[src/rtl/prgrm_seq_unit_pkg.sv]
// Shared definitions for the program sequencer: FSM state encoding, flow-control opcodes
// and the opcode field width (the opcode occupies the top OPC_W bits of the instruction).
package prgrm_seq_unit_pkg;

   localparam int STATE_W = 2;
   localparam int OPC_W   = 4;

   typedef enum logic [STATE_W-1:0] {
      FETCH   = 2'd0,
      DECODE  = 2'd1,
      EXECUTE = 2'd2,
      UPDATE  = 2'd3
   } state_type;

   localparam logic [OPC_W-1:0] OP_JMP  = 4'd1;
   localparam logic [OPC_W-1:0] OP_JZ   = 4'd2;
   localparam logic [OPC_W-1:0] OP_JC   = 4'd3;
   localparam logic [OPC_W-1:0] OP_JN   = 4'd4;
   localparam logic [OPC_W-1:0] OP_CALL = 4'd5;
   localparam logic [OPC_W-1:0] OP_RET  = 4'd6;

endpackage

[src/rtl/prgrm_ret_stk.sv]
// Circular hardware return-address stack. A push while full overwrites the oldest entry,
// because the write pointer has wrapped onto it; pop while empty is ignored.
module prgrm_ret_stk
   import prgrm_seq_unit_pkg::*;
#(
   parameter int AW    = 8,
   parameter int DEPTH = 4
) (
   input  logic                         clk,
   input  logic                         reset,
   input  logic                         push,
   input  logic                         pop,
   input  logic [AW-1:0]                push_data,
   output logic [AW-1:0]                pop_data,
   output logic [$clog2(DEPTH+1)-1:0]   depth,
   output logic                         full,
   output logic                         empty
);

   localparam int PW = $clog2(DEPTH);
   localparam int DW = $clog2(DEPTH+1);
   localparam logic [PW-1:0] LAST = PW'(DEPTH-1);

   logic [AW-1:0] mem [DEPTH];
   logic [PW-1:0] top;
   logic [PW-1:0] below;

   assign below    = (top == '0) ? LAST : top - 1'b1;
   assign pop_data = mem[below];
   assign full     = (depth == DW'(DEPTH));
   assign empty    = (depth == '0);

   always_ff @(posedge clk or negedge reset) begin
      if (!reset) begin
         top   <= '0;
         depth <= '0;
      end else if (push) begin
         top <= (top == LAST) ? '0 : top + 1'b1;
         if (!full) depth <= depth + 1'b1;
      end else if (pop && !empty) begin
         top   <= below;
         depth <= depth - 1'b1;
      end
   end

   always_ff @(posedge clk) begin
      if (push) mem[top] <= push_data;
   end

endmodule

[src/rtl/prgrm_seq_unit.sv]
// Program sequencer top: 4-state control FSM, flow-control decode, branch evaluation and
// next-PC mux. Define PRGRM_SEQ_STK_TRAP_EN to trap on stack overflow/underflow.
//
//  state   | meaning
//  FETCH   | instruction address (pc) presented to memory
//  DECODE  | opcode and immediate captured
//  EXECUTE | ALU flags captured
//  UPDATE  | pc and return stack written on the exit edge
module prgrm_seq_unit
   import prgrm_seq_unit_pkg::*;
#(
   parameter int            AW       = 8,
   parameter int            IW       = 32,
   parameter int            DEPTH    = 4,
   parameter logic [AW-1:0] TRAP_VEC = 'hF0
) (
   input  logic                         clk,
   input  logic                         reset,
   input  logic                         stall,
   input  logic [IW-1:0]                crnt_instrn,
   input  logic                         zro_flag,
   input  logic                         carry_flag,
   input  logic                         neg_flag,
   output logic [1:0]                   current_state,
   output logic [AW-1:0]                pc,
   output logic [$clog2(DEPTH+1)-1:0]   stk_depth,
   output logic                         stk_full,
   output logic                         stk_empty,
   output logic                         trap
);

   state_type        state, state_nxt;
   logic [OPC_W-1:0] opc_q;
   logic [AW-1:0]    imm_q;
   logic             zro_q, carry_q, neg_q;
   logic [AW-1:0]    pc_inc, pc_nxt, pop_data;
   logic             upd_go, push, pop, fault;
   logic             unused_instr;

   // Middle instruction bits belong to the ALU, not to this block.
   assign unused_instr = ^crnt_instrn;
   assign upd_go       = (state == UPDATE) && !stall;

`ifdef PRGRM_SEQ_STK_TRAP_EN
   localparam bit TRAP_EN = 1'b1;
   logic trap_q;

   always_ff @(posedge clk or negedge reset) begin
      if (!reset) trap_q <= 1'b0;
      else        trap_q <= upd_go && fault;
   end
   assign trap = trap_q;
`else
   localparam bit TRAP_EN = 1'b0;
   assign trap = 1'b0;
`endif

   always_ff @(posedge clk or negedge reset) begin
      if (!reset) state <= FETCH;
      else        state <= state_nxt;
   end

   always_comb begin
      state_nxt = state;
      if (!stall) begin
         case (state)
            FETCH:   state_nxt = DECODE;
            DECODE:  state_nxt = EXECUTE;
            EXECUTE: state_nxt = UPDATE;
            default: state_nxt = FETCH;
         endcase
      end
   end

   always_ff @(posedge clk or negedge reset) begin
      if (!reset) begin
         opc_q   <= '0;
         imm_q   <= '0;
         zro_q   <= 1'b0;
         carry_q <= 1'b0;
         neg_q   <= 1'b0;
      end else begin
         if ((state == DECODE) && !stall) begin
            opc_q <= crnt_instrn[IW-1 -: OPC_W];
            imm_q <= crnt_instrn[AW-1:0];
         end
         if ((state == EXECUTE) && !stall) begin
            zro_q   <= zro_flag;
            carry_q <= carry_flag;
            neg_q   <= neg_flag;
         end
      end
   end

   always_comb begin
      pc_inc = pc + 1'b1;
      pc_nxt = pc_inc;
      push   = 1'b0;
      pop    = 1'b0;
      fault  = 1'b0;
      case (opc_q)
         OP_JMP: pc_nxt = imm_q;
         OP_JZ:  if (zro_q)   pc_nxt = imm_q;
         OP_JC:  if (carry_q) pc_nxt = imm_q;
         OP_JN:  if (neg_q)   pc_nxt = imm_q;
         OP_CALL: begin
            if (TRAP_EN && stk_full) fault = 1'b1;
            else begin
               push   = upd_go;
               pc_nxt = imm_q;
            end
         end
         OP_RET: begin
            // Without the trap, an empty RET falls through as a plain increment.
            if (stk_empty) fault = TRAP_EN;
            else begin
               pop    = upd_go;
               pc_nxt = pop_data;
            end
         end
         default: ;
      endcase
      if (fault) pc_nxt = TRAP_VEC;
   end

   always_ff @(posedge clk or negedge reset) begin
      if (!reset)      pc <= '0;
      else if (upd_go) pc <= pc_nxt;
   end

   prgrm_ret_stk #(.AW(AW), .DEPTH(DEPTH)) u_ret_stk (
      .clk       (clk),
      .reset     (reset),
      .push      (push),
      .pop       (pop),
      .push_data (pc_inc),
      .pop_data  (pop_data),
      .depth     (stk_depth),
      .full      (stk_full),
      .empty     (stk_empty)
   );

   assign current_state = state;

endmodule

[config.mk]
export PLATFORM = asap7
export DESIGN_NAME = prgrm_seq_unit
export DESIGN_NICKNAME = d
export VERILOG_FILES = /design/src/rtl/prgrm_seq_unit_pkg.sv /design/src/rtl/prgrm_ret_stk.sv /design/src/rtl/prgrm_seq_unit.sv
export SDC_FILE = /design/constraint.sdc
export NUM_CORES = 1
export LEC_CHECK = 0
export ABC_CLOCK_PERIOD_IN_PS = 210
export BUFFER_PORTS_ARGS = -buffer_cell BUFx3_ASAP7_75t_R
export CORE_MARGIN = 1.2
export CORE_UTILIZATION = 52
export CORNER = BC
export CTS_CLUSTER_SIZE = 12
export DETAILED_ROUTE_END_ITERATION = 10
export PLACE_DENSITY = 0.86
export SYNTH_ARGS = -nofsm -noshare
export SYNTH_HDL_FRONTEND = slang
export SYNTH_SLANG_ARGS = --single-unit
[constraint.sdc]
# times in ps, capacitances in fF
create_clock -name clk -period 210 [get_ports clk]
set_clock_uncertainty 15 [all_clocks]
set_input_delay 21 -clock clk [delete_from_list [all_inputs] [get_ports clk]]
set_output_delay 21 -clock clk [all_outputs]
set_load 2 [all_outputs]
==> results.yml, run 1 <==
status:
  status: "complete, but fails checks"
  violations: "setup timing"
worst_setup_path:
  path_max_fanout: 8
  arrival_ps: 250
  max_stage_delay_ps: 54
  crit_path_end_kind: "flip-flop"
  critPathKind: "reg2reg"
  cp-start-kind: "flip-flop"
  cp_cell_sequence: "BUFx3 > INVx4 > OR4x2 > OR4x1 > BUFx6f > NAND2x1 > OA21x2"
  crit_required_ps: 233
  r2r_start: "opc_q[1]"
  crit_path_start: "opc_q[1]"
  crit_slowest_cell: "DFFASRHQNx1"
timing:
  finalHoldViolations: 0
  slew_headroom_pct: 67.3
  whs_ps: 0.356
  setup_violations: 45
  slew_violations: 0
  fin_ws_ps: -17.1
  worst_pin_slew_ps: 105
  max_freq_mhz: 4400
  period_minus_slack_ps: 227
  min_period_over_period_pct: 108
  rsz0062_at_grt: "true"
place:
  gp_congestion: 0.555
  portBuffers: 32
  dp_slack_ps: -6.11
  dp_hpwl_um: 646
global_route:
  m4_usage_pct: 2.19
  track_usage_pct: 9.35
  grt_pass1_vias: 3479
  overflow: 0
  grt_pass1_wl_mm: 1.74
  grt_max_degree: 31
  grt_busiest_layer: "M3"
  m2_usage_pct: 18.8
  m3_usage_pct: 20.6
yosys:
  ys_warn_count: 1
  synth_top_area_share_pct: 23.8
  synth_area_leader_cell: "DFFASRHQNx1"
  netlist_instances: 347
  ys_seq_area_share_pct: 43.3
  synth_cell_types: 34
  syn_area_per_cell_um2: 0.138
  synth.area.top_cells: "DFFASRHQNx1, DFFHQNx1, NAND2x1"
  synth_area_um2: 47.9
  ys_ff_latch: 62
  ys.flop_type: "DFFHQNx1"
  synthArstFlopShare_pct: 48.4
clock_tree:
  cts_buffers: 9
  cts-root-buf: "BUFx2"
  clock-sinks: 62
  cts_buffer_depth: 2
  clk_latency_ps: 49
  cts_max_level: 3
  path_clk_slew_ps: 30
  cts_tree: "built"
route:
  vias_per_cell: 6.84
  vias: 3797
  wl_per_cell_um: 2.03
  drt_iter0_drc: 116
  drtAntennaViolNets: 0
  drc: 0
  drt_first_pass_iters: 6
  drt-total-wl_mm: 1.12
floorplan:
  die_area_um2: 144
  core-area_um2: 87.2
  initial_core_util_pct: 54.9
  row_count: 34
  die_x_um: 12.0
  io_pins: 54
  die_y_um: 12.0
power:
  leakagePower_nw: 34.3
  power.total_w: 0.00302
  power-per-cell-area_mw_per_mm2: 50400
  irDropWorstVdd_uv: 11700
finish:
  drive_above_1_share_pct: 47.6
  antenna_cells: 0
  fin_nets: 520
  utilization_pct: 68.7
  area_growth_pct: 25.3
job:
  max_cap_viol_count: 0
hold_path:
  hold_class: "in2async"
[through the flow]
stage	std cells	area, um^2	TNS (ps)
after CTS	551	59.6	-3.55
final	555	60.0	-521
after detailed placement	483	54.3	-47.2
after floorplan	376	49.4	-66.8
after global placement	483	54.3	-15.1
after global routing	555	60.0	-609
[cells by family after synthesis]
kind of cell    Yosys count  share of synthesized area, %
compound gates          100                          22.3
xor+xnor                 10                          3.38
buf+inv                  64                          10.2
flops                    62                          43.3
other cells               2                         0.183
simple gates            109                          20.7
[cell usage in the layout, fill, tap and decap left out, types with 4 or more instances in the layout]
cell / instances
OR2x2: 12
BUFx3: 64
DFFHQNx1: 32
AO21x1: 30
OA211x2: 8
AND3x1: 4
OR3x1: 6
AND2x2: 6
OR4x1: 5
OA21x2: 42
AO222x2: 8
XNOR2x2: 7
OAI21x1: 10
NAND2x1: 48
INVx1: 36
NOR2x1: 14
NAND2x2: 5
BUFx2: 60
TIEHIx1: 30
DFFASRHQNx1: 30
BUFx6f: 8
[state kept, by name, summed over array words and instances, names as in the netlist, 2 cells and up]
| register | cells |
|---|---|
| opc_q | 4 |
| imm_q | 8 |
| pc | 8 |
| u_ret_stk.depth | 3 |
| current_state | 2 |
| u_ret_stk.top | 2 |
| u_ret_stk.mem | 32 |
[where the power goes]
part	internal, W	switching (W)
Clock	0.000123	0.000173
Sequential	0.000829	0.000210
Combinational	0.000955	0.000735
Total	0.00191	0.00112
[worst paths after layout]
kind                                       end  slack (ps)  cells after the start
min reg2reg                u_ret_stk.mem[0][4]          30                      2
max                        u_ret_stk.mem[0][5]         -17                      7
max reg2reg                u_ret_stk.mem[0][5]         -17                      7
min in group clk                         zro_q           3                      5
max in group asynchronous             imm_q[6]         147                      4
min                         u_ret_stk.depth[1]         0.4                      4
[synthesized netlist by cell type, types with 2 or more instances]
master,instances
AND2x2,6
AND3x1,4
AND4x1,2
AND5x1,2
AO21x1,30
AO222x2,8
BUFx12f,4
BUFx2,12
BUFx3,3
BUFx6f,6
DFFASRHQNx1,30
DFFHQNx1,32
INVx1,36
NAND2x1,53
NOR2x1,14
OA211x2,8
OA21x2,42
OAI21x1,10
OR2x2,12
OR3x1,6
OR4x1,5
OR4x2,2
OR5x1,2
XNOR2x2,7
XOR2x2,2
[worst max-delay path: cells and delay by family (launching register included)]
family / cells / cell delay (ps)
buffers and inverters: 3 / 46
AOI/OAI and AO/OA: 1 / 17
DFF: 1 / 54
and+or+nand+nor: 3 / 80
[layer usage]
layer | vias to the layer above | routed length [um]
M1 | 1393 | -
M4 | 44 | 118
M3 | 312 | 611
M2 | 2048 | 347
M6 | 0 | 0
M7 | - | 0
M5 | 0 | 47
[layout make-up]
cell class                 count  area [um^2]
clock buffer                  13         1.17
sequential                    62         20.7
fill                         376         27.3
tie                           31         1.36
inverter                      38         1.72
clock inverter                 3        0.219
multi-input combinational    219         22.5
timing repair buffer         121         10.3
tap                           68         1.98
[what timing repair did]
action	in CTS	in global routing
hold endpoints to repair	47	1
hold buffers	47	1
pin swaps	0	3
cloned	0	2
resized for setup	1	1
endpoints found under the setup margin	8	45
setup buffers	5	1
Note: power is estimated with default switching activity, not from simulation.
==> run 2, diff against run 1 <==
Settings changed: REMOVE_ABC_BUFFERS set to 1.
==> run 2 against run 1 <==
Effect of this change: the run still ends with setup timing unresolved; via count decreased by 3.1%; non-clock buffer count grew 6; sequential power is essentially flat; final area is 2.0% higher; core utilization up 1.4 points; power rose by 1.3%; worst setup slack improved by 11 ps; fmax grew 5.2%; combinational power is essentially flat; flip-flop and latch count unchanged; die area is the same; critical endpoint is now pc[2]; highest routed layer unchanged.
==> results.yml, run 2 (synthesis gave the netlist of run 1 again) <==
status:
  status: "complete, but fails checks"
  violations: "setup timing"
timing:
  slew_violations: 0
  fin_ws_ps: -5.78
  setup_violations: 17
  max_freq_mhz: 4630
  period_minus_slack_ps: 216
  min_period_over_period_pct: 103
  slew_headroom_pct: 65.8
  worst_pin_slew_ps: 109
  finalHoldViolations: 0
  rsz0062_at_grt: "true"
finish:
  utilization_pct: 70.1
  fill_cells: 361
  area_growth_pct: 27.8
  drive_above_1_share_pct: 50.3
  fin_cells: 561
  largestRegisters: "u_ret_stk.mem: 32 flops, imm_q: 8 flops, pc: 8 flops"
  layout_common_cells: "BUFx3, BUFx2, OA21x2"
  mostFrequentLayoutCell: "BUFx3"
  final_area_um2: 61.2
  largest_reg_flops: 32
  antenna_cells: 0
  regMostFlops: "u_ret_stk.mem"
  fin_nets: 526
global_route:
  grt_pass1_vias: 3471
  grt_pass1_wl_mm: 1.69
  track_usage_pct: 8.81
  overflow: 0
  grt_max_degree: 31
job:
  max_cap_viol_count: 0
floorplan:
  die_x_um: 12.0
  io_pins: 54
  core-area_um2: 87.2
  die_area_um2: 144
  die_y_um: 12.0
  row_count: 34
  initial_core_util_pct: 54.9
route:
  drc: 0
  drt_iter0_drc: 83
  drtAntennaViolNets: 0
  drt_first_pass_iters: 3
  vias_per_cell: 6.56
  drt-total-wl_mm: 1.07
  wl_per_cell_um: 1.90
  vias: 3678
place:
  gp_congestion: 0.555
  place_area_um2: 54.4
  dp.cells: 488
  portBuffers: 32
  dp_hpwl_um: 621
power:
  leakagePower_nw: 35.6
  power-per-cell-area_mw_per_mm2: 50100
  irDropWorstVdd_uv: 12900
clock_tree:
  cts_max_level: 3
  cts_tree: "built"
  cts-root-buf: "BUFx2"
  path_clk_slew_ps: 27
  cts_buffer_depth: 2
  cts_buffers: 9
  clk_latency_ps: 47
  clock-sinks: 62
hold_path:
  hold_class: "in2reg"
worst_setup_path:
  path_max_fanout: 8
  cp-start-kind: "flip-flop"
  crit_path_end_kind: "flip-flop"
  crit_required_ps: 237
  arrival_ps: 243
  critPathKind: "reg2reg"
==> run 2: cell count changes in the layout (fill, tap and decap cells not counted), sizes merged <==
cell,before,now
BUF,134,142
INV,41,39
==> run 2: timing repair <==
action | in CTS | in global routing
cloned | 0 | 2
hold endpoints to repair | 47 | 1
setup buffers | 3 | 4
setup endpoints to repair | 29 | 37
pin swaps | 5 | 12
hold buffers | 47 | 1
gates resized for setup | 1 | 16
==> run 2: area by class of cell <==
cell class              count  area, um^2  share of cell area, %
inverters                  38        1.72                   2.81
clock buffers              15        1.34                   2.19
well taps                  68        1.98                   3.24
repair buffers            127        10.8                   17.7
clock inverters             1      0.0729                  0.119
multi-input cells         219        23.2                   37.9
flip-flops and latches     62        20.7                   33.8
tie cells                  31        1.36                   2.22
==> run 2: path summary, 6_finish.rpt <==
path | end | cells past startpoint | start | slack, ps
min in group asynchronous | pc[5] | 4 | reset | 6
max in group asynchronous | pc[2] | 4 | reset | 146
min reg2reg | u_ret_stk.mem[2][3] | 2 | u_ret_stk.mem[2][3] | 31
max | pc[2] | 6 | opc_q[0] | -6
max reg2reg | pc[2] | 6 | opc_q[0] | -6
min | imm_q[0] | 5 | crnt_instrn[0] | 5
==> run 2: power breakdown <==
group | internal, W | total (W) | switching, W
clock | 0.000132 | 0.000294 | 0.000162
combinational | 0.000981 | 0.00172 | 0.000736
sequential | 0.000829 | 0.00105 | 0.000223
total | 0.00194 | 0.00306 | 0.00112
==> run 2: worst max-delay path: stages (launching register included) <==
cell and delay [ps]:
DFFASRHQNx1 58, BUFx3 22, NOR2x1 10, AO21x1 17, AO32x2 35, AO222x2 33
OA21x2 17
==> run 2: metal layers <==
layer / vias to the layer above / share of wire [%] / routed length [um] / GRT usage, %
M1: 1404 / - / - / -
M2: 2004 / 34 / 361 / 18.5
M3: 248 / 54 / 578 / 19.2
M4: 22 / 9.8 / 105 / 3.00
M5: 0 / 2.2 / 23 / 1.84
M6: 0 / 0 / 0 / 0
M7: - / 0 / 0 / 0
==> run 2: through the flow <==
stage	total power [W]	setup slack, ps	hold WS, ps	TNS, ps
6_report	0.00306	-5.78	5.43	-45.5
5_1_grt	0.00315	-7.79	3.76	-97.6
4_1_cts	0.00296	-1.59	1.18	-8.86
3_5_place_dp	0.00258	-2.22	14.3	-41.8
3_3_place_gp	0.00256	-1.31	14.2	-14.3
2_1_floorplan	0.00220	-85.3	-10.9	-2477
